<file path="config.mk">
export PLATFORM = ihp-sg13g2
export DESIGN_NAME = seq_chunk_adder_flat
export DESIGN_NICKNAME = d
export VERILOG_FILES = /design/src/rtl/seq_chunk_adder_if.sv /design/src/rtl/seq_chunk_adder.sv /design/src/flat_wrapper.sv
export SDC_FILE = /design/constraint.sdc
export NUM_CORES = 1
export LEC_CHECK = 0
export BUFFER_PORTS_ARGS = -buffer_cell sg13g2_buf_2
export CAP_MARGIN = 20
export CORE_MARGIN = 20
export CORE_UTILIZATION = 35
export CTS_BUF_LIST = sg13g2_buf_4 sg13g2_buf_8
export CTS_CLUSTER_DIAMETER = 40
export DETAILED_ROUTE_END_ITERATION = 7
export PLACE_DENSITY_LB_ADDON = 0.08
export SKIP_LAST_GASP = 1
export SYNTH_ARGS = -nofsm -noshare
export SYNTH_HDL_FRONTEND = slang
export SYNTH_SLANG_ARGS = --single-unit
</file>
<file path="constraint.sdc">
create_clock -name i_clk -period 1.5 [get_ports i_clk]
set_clock_uncertainty 0.15 [all_clocks]
set_input_delay 0.225 -clock i_clk [delete_from_list [all_inputs] [get_ports i_clk]]
set_output_delay 0.225 -clock i_clk [all_outputs]
set_load 0.05 [all_outputs]
</file>
<file path="src/rtl/seq_chunk_adder_if.sv">
// Handshake and operand bus for seq_chunk_adder. The subtract select i_sub
// exists only when SEQ_ADDER_SUB_EN is defined.
interface seq_chunk_adder_if #(
    parameter int WIDTH = 8
);
    logic             i_start;
    logic [WIDTH-1:0] i_add_term1;
    logic [WIDTH-1:0] i_add_term2;
`ifdef SEQ_ADDER_SUB_EN
    logic             i_sub;
`endif
    logic             o_ready;
    logic             o_valid;
    logic [WIDTH:0]   o_result;

`ifdef SEQ_ADDER_SUB_EN
    modport master (
        output i_start, i_add_term1, i_add_term2, i_sub,
        input  o_ready, o_valid, o_result
    );
    modport slave (
        input  i_start, i_add_term1, i_add_term2, i_sub,
        output o_ready, o_valid, o_result
    );
`else
    modport master (
        output i_start, i_add_term1, i_add_term2,
        input  o_ready, o_valid, o_result
    );
    modport slave (
        input  i_start, i_add_term1, i_add_term2,
        output o_ready, o_valid, o_result
    );
`endif
endinterface

</file>
<file path="src/rtl/seq_chunk_adder.sv">
// Multi-cycle adder: CHUNK bits per clock through a registered ripple carry.
// Optional subtract mode is enabled by defining SEQ_ADDER_SUB_EN.
module seq_chunk_adder #(
    parameter int WIDTH = 8,
    parameter int CHUNK = 2
) (
    input  logic               i_clk,
    input  logic               i_rst_n,
    seq_chunk_adder_if.slave   bus
);

    localparam int NUM_CHUNKS = WIDTH / CHUNK;
    localparam int K_W        = (NUM_CHUNKS > 1) ? $clog2(NUM_CHUNKS) : 1;
    localparam logic [K_W-1:0] LAST_K = K_W'(NUM_CHUNKS - 1);

    typedef enum logic [1:0] {
        IDLE,
        RUN,
        DONE
    } state_t;

    typedef logic [NUM_CHUNKS-1:0][CHUNK-1:0] chunks_t;

    state_t         state_q,  state_d;
    chunks_t        a_q,      a_d;
    chunks_t        b_q,      b_d;
    chunks_t        sum_q,    sum_d;
    logic [K_W-1:0] k_q,      k_d;
    logic           carry_q,  carry_d;
    logic [WIDTH:0] result_q, result_d;
    logic           valid_q,  valid_d;

    logic [CHUNK:0] chunk_sum;

    // b_q holds the already-inverted operand when subtracting, so RUN is a plain add.
    assign chunk_sum = {1'b0, a_q[k_q]} + {1'b0, b_q[k_q]} + (CHUNK + 1)'(carry_q);

    always_comb begin
        state_d  = state_q;
        a_d      = a_q;
        b_d      = b_q;
        sum_d    = sum_q;
        k_d      = k_q;
        carry_d  = carry_q;
        result_d = result_q;
        valid_d  = 1'b0;

        case (state_q)
            IDLE: begin
                if (bus.i_start) begin
                    a_d     = bus.i_add_term1;
                    sum_d   = '0;
                    k_d     = '0;
`ifdef SEQ_ADDER_SUB_EN
                    b_d     = bus.i_sub ? ~bus.i_add_term2 : bus.i_add_term2;
                    carry_d = bus.i_sub;
`else
                    b_d     = bus.i_add_term2;
                    carry_d = 1'b0;
`endif
                    state_d = RUN;
                end
            end
            RUN: begin
                sum_d[k_q] = chunk_sum[CHUNK-1:0];
                carry_d    = chunk_sum[CHUNK];
                if (k_q == LAST_K) begin
                    result_d = {chunk_sum[CHUNK], sum_d};
                    valid_d  = 1'b1;
                    state_d  = DONE;
                end else begin
                    k_d = k_q + K_W'(1);
                end
            end
            DONE: begin
                state_d = IDLE;
            end
            default: begin
                state_d = IDLE;
            end
        endcase
    end

    always_ff @(posedge i_clk) begin
        if (!i_rst_n) begin
            state_q  <= IDLE;
            a_q      <= '0;
            b_q      <= '0;
            sum_q    <= '0;
            k_q      <= '0;
            carry_q  <= 1'b0;
            result_q <= '0;
            valid_q  <= 1'b0;
        end else begin
            state_q  <= state_d;
            a_q      <= a_d;
            b_q      <= b_d;
            sum_q    <= sum_d;
            k_q      <= k_d;
            carry_q  <= carry_d;
            result_q <= result_d;
            valid_q  <= valid_d;
        end
    end

    assign bus.o_ready  = (state_q == IDLE);
    assign bus.o_valid  = valid_q;
    assign bus.o_result = result_q;

endmodule
</file>
<file path="src/flat_wrapper.sv">
// flat-port wrapper written by rule: the top's interface ports become plain ports
module seq_chunk_adder_flat 
#(
    parameter int WIDTH = 8,
    parameter int CHUNK = 2
)
  (i_clk, i_rst_n, bus_i_start, bus_i_add_term1, bus_i_add_term2, bus_o_ready, bus_o_valid, bus_o_result);
  seq_chunk_adder_if #(.WIDTH(WIDTH)) bus_i ();
  input  logic i_clk;
  input  logic i_rst_n;
  input wire logic [$bits(bus_i.i_start)-1:0] bus_i_start;
  input wire logic [$bits(bus_i.i_add_term1)-1:0] bus_i_add_term1;
  input wire logic [$bits(bus_i.i_add_term2)-1:0] bus_i_add_term2;
  output wire logic [$bits(bus_i.o_ready)-1:0] bus_o_ready;
  output wire logic [$bits(bus_i.o_valid)-1:0] bus_o_valid;
  output wire logic [$bits(bus_i.o_result)-1:0] bus_o_result;
  assign bus_i.i_start = bus_i_start;
  assign bus_i.i_add_term1 = bus_i_add_term1;
  assign bus_i.i_add_term2 = bus_i_add_term2;
  assign bus_o_ready = bus_i.o_ready;
  assign bus_o_valid = bus_i.o_valid;
  assign bus_o_result = bus_i.o_result;
  seq_chunk_adder #(.WIDTH(WIDTH), .CHUNK(CHUNK)) u_core (.i_clk(i_clk), .i_rst_n(i_rst_n), .bus(bus_i));
endmodule
</file>
* After elaboration in Yosys (flattened, before gate mapping)
Index checks and enable logic that the tools add are counted.
Storage, ports and cells: register bits after elaboration 39, bits of input ports 19, word-level logic and storage cells 54
Cells by class: add/sub/neg operators 3, order comparisons 2, equality and inequality tests 5, muxes and demuxes 18, reductions and logical operators 9
Operators with widths (count):
- $pmux 8 s2 | 1
- $mux 2 | 7
- $reduce_and 2->1 | 5
- $bmux 2 s2 | 2
- $bwmux 8 | 1
- $mux 8 | 1
- $pmux 2 s2 | 2
- $demux 2 s2 | 1
- $ne 2x2->1 const B | 2
- $add 2x2->3 | 1
- $add 3x1->3 | 1
- $lt 2x3->1 const B | 1
- $reduce_and 3->1 | 1
- $add 2x1->2 const B | 1
- $eq 2x1->1 const B | 1
- $eq 2x2->1 const B | 1
- $ge 2x1->1 const B | 1
- $logic_not 2->1 | 1
- $mux 1 | 2
- $ne 2x1->1 const B | 1
- $pmux 1 s2 | 1
- $reduce_bool 2->1 | 1
- $logic_and 1x1->1 | 1

* Logic depth before layout (Yosys ltp)
Gate-level depths: netlist of run 1.
depth after elaboration 6, gate-level depth with buffers 8, mapped depth without buffers 6

* Worst setup path after synthesis of run 1
No wires, ideal clock.
path type reg-to-output, start reg u_core.state_q[0], end out bus_o_ready, arrival time 0.892 ns, required time 1.125 ns, slack 0.233 ns, stages on the path, launching flop included 5, buffers on the path 3, cell sequence dfrbpq_1 -> buf_4 -> buf_1 -> buf_1 -> nor2_1
Between the ends: word-level cells in the longest chain between the ends 1
Ends and longest elaborated chain:
- from (decl) | RTL line seq_chunk_adder.sv:24 | state_t state_q, state_d;
- from (signal assigned) | RTL line seq_chunk_adder.sv:95 | state_q <= state_d;
- $logic_not 2->1 | RTL line seq_chunk_adder.sv:106 | assign bus.o_ready = (state_q == IDLE);
- to (decl) | RTL line flat_wrapper.sv:14 | output wire logic [$bits(bus_i.o_ready)-1:0] bus_o_ready;
Every way passes these cells.

* Final worst setup path of run 1
start reg u_core.k_q[0], end reg u_core.sum_q[4] in the netlist's numbering
Between the ends: word-level cells in the longest chain between the ends 6, elaborated cells on any way between the ends 13
Ends and longest elaborated chain:
- from (decl) | RTL line seq_chunk_adder.sv:28 | logic [K_W-1:0] k_q, k_d;
- from (signal assigned) | RTL line seq_chunk_adder.sv:99 | k_q <= k_d;
- $bmux 2 s2 (tied with other cells) | RTL line seq_chunk_adder.sv:36 | assign chunk_sum = {1'b0, a_q[k_q]} + {1'b0, b_q[k_q]} + (CHUNK + 1)'(carry_q);
- $mux 2 (implied by the code) / $logic_and 1x1->1 (equally long branches) | RTL line seq_chunk_adder.sv:36, seq_chunk_adder.sv:65
- $add 2x2->3 / $mux 2 (equally long branches) | RTL line seq_chunk_adder.sv:36, seq_chunk_adder.sv:65
- $add 3x1->3 / $demux 2 s2 (equally long branches) | RTL line seq_chunk_adder.sv:36, seq_chunk_adder.sv:65
- $bwmux 8 (*) | RTL line seq_chunk_adder.sv:65 | sum_d[k_q] = chunk_sum[CHUNK-1:0];
- $pmux 8 s2 (*) | RTL line seq_chunk_adder.sv:48 | case (state_q)
- to (signal assigned) | RTL line seq_chunk_adder.sv:98 | sum_q <= sum_d;
- to (decl) | RTL line seq_chunk_adder.sv:27 | chunks_t sum_q, sum_d;
Mark *: on every way between the ends. The rest lies on a longest branch, timed or not. The select of a mux whose other input is x is not followed. A chain may end at the register's enable or synchronous reset.

==> results of run 1 <==
[sequential cells by signal (all words and copies together) (netlist names)]
| name | cells |
|---|---|
| u_core.carry_q | 1 |
| u_core.k_q | 2 |
| u_core.bus.o_valid | 1 |
| u_core.b_q | 8 |
| u_core.state_q | 2 |
| u_core.sum_q | 6 |
| u_core.a_q | 8 |
| u_core.bus.o_result | 9 |
[area by class of cell]
cell class | instances | area, um^2
tie cells | 37 | 268.5
repair buffers | 53 | 504.4
fillers | 586 | 5124
inverters | 7 | 39.92
clock inverters | 3 | 16.33
clock buffers | 9 | 130.6
multi-input cells | 134 | 1312
flip-flops and latches | 37 | 1813
[metrics by stage]
stage / instances / hold slack, ns
2_1_floorplan: 229 / 0.1105
3_3_place_gp: 261 / 0.1252
3_5_place_dp: 261 / 0.1275
4_1_cts: 274 / 0.001844
5_1_grt: 280 / 0.0005527
6_report: 280 / 0.01107
[layout by cell type (no fill, tap or decap), drive strengths merged]
cell and n:
buf 55, dfrbpq 37, tiehi 37, nand2 36, a21oi 27, o21ai 26, nand2b 11, inv 10
nor2 10, dlygate4sd3 7, mux4 4, a22oi 4, xnor2 3, and2 2, nand3 2, nand3b 2
nor2b 1, and3 1, a221oi 1, xor2 1, nor3 1, a21o 1, or2 1
[per-layer routing]
layer | global-route usage, % | wire length (um) | up-vias | part of all wire (%)
Metal1 | - | - | 822 | -
Metal2 | 11.18 | 3149 | 642 | 53
Metal3 | 7.549 | 2794 | 4 | 47
Metal4 | 0 | 11 | 0 | 0.18
Metal5 | 0 | 0 | - | 0
[logic make-up after synthesis]
logic type | count (synthesis) | share of synthesized area, %
multiplexers | 4 | 4.533
XOR/XNOR | 4 | 1.727
buffers and inverters | 21 | 6.854
flip-flops | 37 | 53.91
AO/OA/AOI/OAI | 59 | 16.40
other | 1 | 0.2159
AND/OR/NAND/NOR | 67 | 16.35
[worst reg2reg max path, delay by kind of cell (launching register included)]
kind          cells  stage delay, ns
flops             1            0.30
xor+xnor          2            0.31
mux               1            0.32
simple gates      2            0.17
[power by group]
| part | internal [uW] | total (uW) | switching (uW) |
|---|---|---|---|
| Sequential | 1370 | 1390 | 16.4 |
| Clock | 226 | 456 | 230 |
| Combinational | 70.6 | 155 | 84.8 |
| Total | 1670 | 2000 | 331 |
[how the worst min path moves through the flow]
| stage | startpoint | to | cells past startpoint |
|---|---|---|---|
| 2_1_floorplan | u_core.sum_q[4] | u_core.sum_q[4] | 2 |
| 3_3_place_gp | u_core.sum_q[3] | u_core.sum_q[3] | 2 |
| 3_5_place_dp | u_core.sum_q[3] | u_core.sum_q[3] | 2 |
| 4_1_cts | bus_i_add_term2[2] | u_core.b_q[2] | 3 |
| 5_1_grt | bus_i_add_term1[5] | u_core.a_q[5] | 3 |
| 6_report | bus_i_add_term2[4] | u_core.b_q[4] | 3 |
==> impl_metrics.yaml, run 1 <==
run_status:
  status: "complete, no violations"
place:
  dp_hpwl_um: 4568
  detailedPlace.worstSlack_ns: 0.1365
  numPortBuffers: 29
  gp_congestion: 0.4935
  placed_cell_area_mm2: 0.003823
floorplanning:
  start_util_pct: 36.51
  core_region_area_mm2: 0.009208
  ios: 30
  die_x_um: 138.0
  row_count: 25
  die-area_mm2: 0.01905
  tap_cells: 0
  die_y_um: 138.0
synth:
  synth.distinct_cells: 29
  yosys-top-cells-area: "dfrbpq_1 (54%), nand2_1 (7.6%), a21oi_1 (7.3%)"
  yosysMostFrequentCell: "dfrbpq_1"
  seq_area_frac_synth_pct: 53.91
  synth_flop_cell: "dfrbpq_1"
  syn_inst: 193
  yosys.area.top_type: "dfrbpq_1"
  yosysWarnings: 1
  synthesis.area_mm2: 0.003362
  ys_ff_latch: 37
  yosys-top-cells-count: "dfrbpq_1 (37), nand2_1 (35), a21oi_1 (27)"
  synth_area_per_cell_um2: 17.42
  synth_top_area_share_pct: 53.91
timing:
  relSlewSlack_pct: 91.55
  drv_fanout: 0
  fin_tns_setup_ns: 0
  hold_viol_final: 0
  setup_viol: 0
  drv_slew: 0
  fmaxAchievable_ghz: 0.7326
  period_needed_ns: 1.365
  rsz0062_at_grt: "no"
  worstMarginPinSlew_ns: 0.2118
  fin_crit_sh_pct: 91.00
  fin_ws_ns: 0.1350
clock_tree:
  numCtsBuffers: 9
  clkTransAtPathRegs_ns: 0.04
  post_cts_resized: 0
  cts.sinks: 37
  clockBufferDepth: 2
  cts_root_buf: "buf_4"
  htree_levels: 3
  holdBufCountCts: 1
  tritoncts: "done"
  clk_latency_ns: 0.23
  postCtsSetupBuffers: 0
final_layout:
  syn2layout_area_growth_pct: 21.48
  final_area_mm2: 0.004084
  diodes: 0
  final_util_pct: 44.35
  nets: 298
  drive_gt1_share_pct: 16.07
worst_setup_path:
  cp_cell_sequence: "mux4_1, xnor2_1, xnor2_1, nand3_1, nand2_1"
  reg2reg_from: "u_core.k_q[0]"
  crit_path_top_delay_cell: "mux4_1"
  arrival_ns: 1.33
  r2r_setup_slack_ns: 0.14
  cpPeakStageDelay_ns: 0.32
  cp_num_buf_inv: 0
  cp_common_cell: "xnor2_1"
  end_kind: "register"
  critPathLaunchType: "register"
  cp_num_cells: 5
  path_class: "reg2reg"
  crit_family: "multiplexers"
  reg2reg_depth: 5
  critPathRequiredTime_ns: 1.46
  r2r_end: "u_core.sum_q[4]"
  crit_fanout: 6
  endpoint: "u_core.sum_q[4]"
  cp-startpoint: "u_core.k_q[0]"
routing:
  drtAntennaViolNets: 0
  post_drt_via_cell_ratio: 5.243
  drtIter0Drc: 70
  wl_um: 5955
  wl_per_cell_um: 21.27
  dr.pass1.iters: 4
  drc_errors: 0
  num_vias: 1468
grt:
  grt_pass1_wl_um: 9482
  grt_overflow: 0
  antenna_found_initial: 0
  grt_pass1_vias: 1539
  grt_max_degree: 9
  grt_use_total_pct: 4.578
pwr:
  ir_drop_mv: 9.894
  leakagePower_uw: 0.3315
  powerDensity_mw_per_mm2: 489.1
  total_power_uw: 1998
min_path:
  hold_path_class: "in2reg"
flow_run:
  max-cap-violations: 0
Note: power is estimated with default switching activity, not from simulation.
==> run 2, diff against run 1 <==
--- a/config.mk
+++ b/config.mk
@@ -7,12 +7,13 @@
 export LEC_CHECK = 0
 export BUFFER_PORTS_ARGS = -buffer_cell sg13g2_buf_2
 export CAP_MARGIN = 20
+export CORE_ASPECT_RATIO = 2
 export CORE_MARGIN = 20
 export CORE_UTILIZATION = 35
 export CTS_BUF_LIST = sg13g2_buf_4 sg13g2_buf_8
 export CTS_CLUSTER_DIAMETER = 40
 export DETAILED_ROUTE_END_ITERATION = 7
-export PLACE_DENSITY_LB_ADDON = 0.08
+export PLACE_DENSITY = 0.54
 export SKIP_LAST_GASP = 1
 export SYNTH_ARGS = -nofsm -noshare
 export SYNTH_HDL_FRONTEND = slang
==> run 2 against run 1 <==
Compared with the run above: combinational power up 3%; register-to-register slack about the same; non-clock buffer count up 2; largest power group unchanged; wire length up 1.1%; sequential cell count unchanged; power up 0.24%; count of clock-buffer cells in the layout unchanged; critical endpoint is now bus_o_ready; utilization up 0.82 points.
==> impl_metrics.yaml, run 2 (synthesis gave the netlist of run 1 again) <==
run_status:
  status: "complete, no violations"
pwr:
  pwr-share-seq_pct: 69.3
  powerDensity_mw_per_mm2: 484.7
  switchingPower_uw: 331.9
  clockPowerShare_pct: 22.8
  power_frac_comb_pct: 7.9
  ir_drop_mv: 4.947
  leakagePower_uw: 0.3237
  power.share.switching_pct: 16.57
  internal_power_uw: 1670
floorplanning:
  ios: 30
  start_util_pct: 36.77
  row_count: 35
  die-area_mm2: 0.01952
  die_y_um: 178.6
  die_x_um: 109.3
  tap_cells: 0
  core_region_area_mm2: 0.009145
min_path:
  hold_path_class: "in2reg"
timing:
  fin_ws_ns: 0.1201
  fin_tns_setup_ns: 0
  setup_viol: 0
  drv_slew: 0
  relSlewSlack_pct: 91.39
  fin_crit_sh_pct: 92.00
  drv_fanout: 0
  hold_viol_final: 0
  rsz0062_at_grt: "no"
  worstMarginPinSlew_ns: 0.2158
  period_needed_ns: 1.380
  fmaxAchievable_ghz: 0.7247
grt:
  grt_pass1_vias: 1397
  grt_max_degree: 9
  grt_use_total_pct: 4.593
  antenna_found_initial: 0
  grt_overflow: 0
  grt_pass1_wl_um: 9180
worst_setup_path:
  end_kind: "primary output"
  critPathRequiredTime_ns: 1.12
  arrival_ns: 1.00
  crit_fanout: 8
  path_class: "reg2out"
  critPathLaunchType: "register"
clock_tree:
  numCtsBuffers: 9
  cts_root_buf: "buf_4"
  clk_latency_ns: 0.23
  tritoncts: "done"
  htree_levels: 3
  postCtsSetupBuffers: 0
  cts.sinks: 37
  clockBufferDepth: 2
  clkTransAtPathRegs_ns: 0.04
final_layout:
  final_cell_mix: "dfrbpq_1 (37), tiehi (37), nand2_1 (35)"
  drive_gt1_share_pct: 17.02
  diodes: 0
  largest_reg_flops: 9
  n_fill_cell: 592
  nets: 300
  syn2layout_area_growth_pct: 22.88
  regArea_mm2: 0.001813
  multi_input_area_mm2: 0.001312
routing:
  wl_um: 6019
  drtAntennaViolNets: 0
  post_drt_via_cell_ratio: 5.177
  drtIter0Drc: 53
  drc_errors: 0
  metal2Wirelength_um: 3827
  num_vias: 1460
  wl_per_cell_um: 21.34
  dr.pass1.iters: 4
  metal3_length_um: 2042
  routed-wl-metal4_um: 142
place:
  detailedPlace.worstSlack_ns: 0.1592
  dp_hpwl_um: 4804
  gp_congestion: 0.4812
  numPortBuffers: 29
flow_run:
  max-cap-violations: 0
## run 2: cell count changes in the layout (fill, tap and decap cells not counted)
| cell | change |
|---|---|
| buf_1 | -4 |
| dlygate4sd3_1 | +3 |
| buf_2 | +3 |
## run 2: layout make-up
type | count | share of cell area (%)
multi-input combinational | 134 | 31.75
tie | 37 | 6.500
timing repair buffer | 55 | 13.35
sequential | 37 | 43.87
clock buffer | 9 | 3.162
clock inverter | 3 | 0.3953
inverter | 7 | 0.9662
## run 2: worst max-delay path: stages (launching register included)
cell      delay [ns]
dfrbpq_1        0.28
buf_2           0.16
buf_2           0.14
nor2_1          0.05
buf_2           0.14
## run 2: metrics by stage
step / area (um^2) / hold slack (ns) / total power (uW) / cells / utilization (%)
after floorplan: 3623 / 0.1105 / 1510 / 229 / -
after global placement: 3818 / 0.1215 / 1546 / 260 / 41.75
after detailed placement: 3818 / 0.1233 / 1546 / 260 / 41.75
after CTS: 3964 / 0.004467 / 1998 / 272 / 43.35
after global routing: 4131 / 0.004907 / 2075 / 282 / 45.18
final: 4131 / 0.008865 / 2002 / 282 / 45.18
## run 2: path summary, 6_finish.rpt
check | start | endpoint | slack, ns | cells past startpoint
min reg2reg | u_core.sum_q[4] | u_core.sum_q[4] | 0.13 | 2
max reg2reg | u_core.k_q[0] | u_core.sum_q[4] | 0.15 | 5
max | u_core.state_q[0] | bus_o_ready | 0.12 | 4
min | bus_i_add_term2[1] | u_core.b_q[1] | 0.009 | 3
## run 2: power by group through the flow
| stage | Clock [uW] | Combinational (uW) | Sequential (uW) |
|---|---|---|---|
| CTS | 467 | 143 | 1390 |
| floorplan | 0 | 117 | 1390 |
| detailed placement | 0 | 142 | 1400 |
| finish | 456 | 159 | 1390 |
| global route | 509 | 177 | 1390 |
| global placement | 0 | 142 | 1400 |
## run 2: repair_timing
item                                    CTS  global route
resized for setup                         0             2
hold buffers                              0            10
endpoints found under the setup margin    0             1
endpoints found under the hold margin     0            10
## run 2: per-layer routing
layer | GRT usage [%] | share of wire [%] | up-vias
Metal5 | 0 | 0.12 | -
Metal4 | 0 | 2.4 | 2
Metal3 | 5.756 | 34 | 24
Metal2 | 13.83 | 64 | 607
Metal1 | - | - | 827
==> run 3, diff against run 2 <==
--- a/config.mk
+++ b/config.mk
@@ -7,13 +7,14 @@
 export LEC_CHECK = 0
 export BUFFER_PORTS_ARGS = -buffer_cell sg13g2_buf_2
 export CAP_MARGIN = 20
-export CORE_ASPECT_RATIO = 2
 export CORE_MARGIN = 20
-export CORE_UTILIZATION = 35
+export CORE_UTILIZATION = 49
 export CTS_BUF_LIST = sg13g2_buf_4 sg13g2_buf_8
 export CTS_CLUSTER_DIAMETER = 40
 export DETAILED_ROUTE_END_ITERATION = 7
-export PLACE_DENSITY = 0.54
+export GPL_TIMING_DRIVEN = 0
+export PLACE_DENSITY = 0.72
+export REMOVE_ABC_BUFFERS = 1
 export SKIP_LAST_GASP = 1
 export SYNTH_ARGS = -nofsm -noshare
 export SYNTH_HDL_FRONTEND = slang
==> run 3 against run 2 <==
Compared with the run above: setup slack got worse by 0.0039 ns; sequential share of layout area increased by 1.1 points; sequential cell count unchanged; global-route usage increased by 0.77 points; combinational power about the same; utilization increased by 16 points; die area decreased by 23%; fmax decreased by 0.28%; register-to-register slack got worse by 0.03 ns; hold slack improved by 0.0092 ns; first-iteration DRC count increased by 19%; non-clock buffer count decreased by 3; largest power group unchanged; highest routed layer is now Metal4.
==> impl_metrics.yaml, run 3 (synthesis gave the netlist of run 1 again) <==
clock_tree:
  htree_levels: 3
  cts.sinks: 37
  tritoncts: "done"
  clkTransAtPathRegs_ns: 0.04
  clk_latency_ns: 0.22
  clockBufferDepth: 2
  numCtsBuffers: 9
  cts_root_buf: "buf_4"
grt:
  antenna_found_initial: 0
  grt_overflow: 0
  grt_use_total_pct: 5.361
  grt.metal3_usage_pct: 8.653
  grt.busiest_layer: "Metal2"
  grt_pass1_wl_um: 9079
  grt_pass1_vias: 1521
  grt_util_metal4_pct: 0
  grt_max_degree: 9
  gr-usage-metal2_pct: 13.38
timing:
  period_needed_ns: 1.384
  worstMarginPinSlew_ns: 0.2231
  drv_fanout: 0
  drv_slew: 0
  setup_viol: 0
  fin_crit_sh_pct: 92.25
  hold_viol_final: 0
  fmaxAchievable_ghz: 0.7226
  fin_tns_setup_ns: 0
  relSlewSlack_pct: 91.10
  rsz0062_at_grt: "no"
worst_setup_path:
  reg2reg_depth: 5
  reg2reg_from: "u_core.k_q[0]"
  endpoint: "u_core.bus.o_result[7]"
  critPathLaunchType: "register"
  crit_fanout: 8
  crit_family: "XOR/XNOR gates"
  cp_num_buf_inv: 1
  cpPeakStageDelay_ns: 0.31
  cp-startpoint: "u_core.k_q[0]"
  critPathRequiredTime_ns: 1.44
  end_kind: "register"
  r2r_end: "u_core.bus.o_result[7]"
  r2r_setup_slack_ns: 0.12
  path_class: "reg2reg"
  crit_path_top_delay_cell: "mux4_1"
  cp_cell_sequence: "buf_2, mux4_1, xor2_1, xnor2_1, o21ai_1"
  arrival_ns: 1.32
  cp_num_cells: 5
place:
  gp_congestion: 0.5035
  dp.cells: 263
  dp_hpwl_um: 4364
  numPortBuffers: 29
final_layout:
  drive_gt1_share_pct: 17.56
  diodes: 0
  final_common_cell: "tiehi"
  largest_reg_flops: 9
  n_fill_cell: 362
  syn2layout_area_growth_pct: 20.02
  final_cell_mix: "tiehi (37), dfrbpq_1 (36), nand2_1 (35)"
  final_util_pct: 61.57
  instances_no_fill: 279
  nets: 297
pwr:
  leakagePower_uw: 0.1700
  ir_drop_mv: 4.164
  powerDensity_mw_per_mm2: 492.0
  total_power_uw: 1985
routing:
  num_vias: 1460
  drtIter0Drc: 63
  wl_per_cell_um: 20.01
  dr.pass1.iters: 4
  wl_um: 5584
  drtAntennaViolNets: 0
  post_drt_via_cell_ratio: 5.233
  drc_errors: 0
floorplanning:
  tap_cells: 0
  ios: 30
  core_region_area_mm2: 0.006554
  start_util_pct: 51.30
  row_count: 21
  die_x_um: 122.8
  die-area_mm2: 0.01509
  die_y_um: 122.8
flow_run:
  max-cap-violations: 0
min_path:
  hold_path_class: "in2reg"
  hold_depth: 3
run_status:
  status: "complete, no violations"
run 3: changes by cell type in the layout (fill, tap and decap cells not counted), sizes merged:
| cell | before | now |
|---|---|---|
| dlygate4sd3 | 10 | 1 |
| buf | 54 | 60 |
run 3: worst min-delay path by stage:
stage	start	endpoint	slack, ns
4_1_cts	bus_i_add_term1[5]	u_core.a_q[5]	0.01
5_1_grt	bus_i_add_term2[0]	u_core.b_q[0]	0.004
3_5_place_dp	u_core.sum_q[4]	u_core.sum_q[4]	0.12
2_1_floorplan	u_core.sum_q[4]	u_core.sum_q[4]	0.11
6_report	bus_i_add_term1[3]	u_core.a_q[3]	0.02
3_3_place_gp	u_core.sum_q[5]	u_core.sum_q[5]	0.12
run 3: cell type report:
class / instances / area, um^2 / area share, %
Clock inverter: 3 / 16.33 / 0.4047
Multi-Input combinational cell: 134 / 1312 / 32.51
Tie cell: 37 / 268.5 / 6.655
Inverter: 7 / 39.92 / 0.9892
Clock buffer: 9 / 130.6 / 3.237
Timing Repair Buffer: 52 / 453.6 / 11.24
Sequential cell: 37 / 1814 / 44.96
run 3: metrics by stage:
| stage | cell area (um^2) | hold slack [ns] | setup WS [ns] |
|---|---|---|---|
| global route | 4035 | 0.003791 | 0.01065 |
| detailed placement | 3834 | 0.1228 | -0.1727 |
| finish | 4035 | 0.01804 | 0.1162 |
| floorplan | 3433 | 0.1106 | 0.09606 |
| CTS | 3992 | 0.009659 | 0.007863 |
| global placement | 3696 | 0.1222 | -0.1955 |
run 3: repair_timing:
action,CTS,global route
gates resized for setup,3,3
endpoints found under the hold margin,0,1
pin swaps,1,2
setup buffers,1,3
endpoints found under the setup margin,9,12
hold buffers,0,1
run 3: tightest hold or removal path, cell delays in order:
cell and delay [ns]:
buf_2 0.06, nand2_1 0.03, a21oi_1 0.05
run 3: metal layers:
layer,wire length (um),part of all wire [%]
Metal2,3043,54
Metal3,2496,45
Metal4,44,0.79
Metal5,0,0
run 3: where the power goes:
group	internal (uW)	switching, uW	total (uW)
logic	66.2	91.9	158
clock network	226	222	447
registers	1370	9.73	1380
total	1660	323	1990
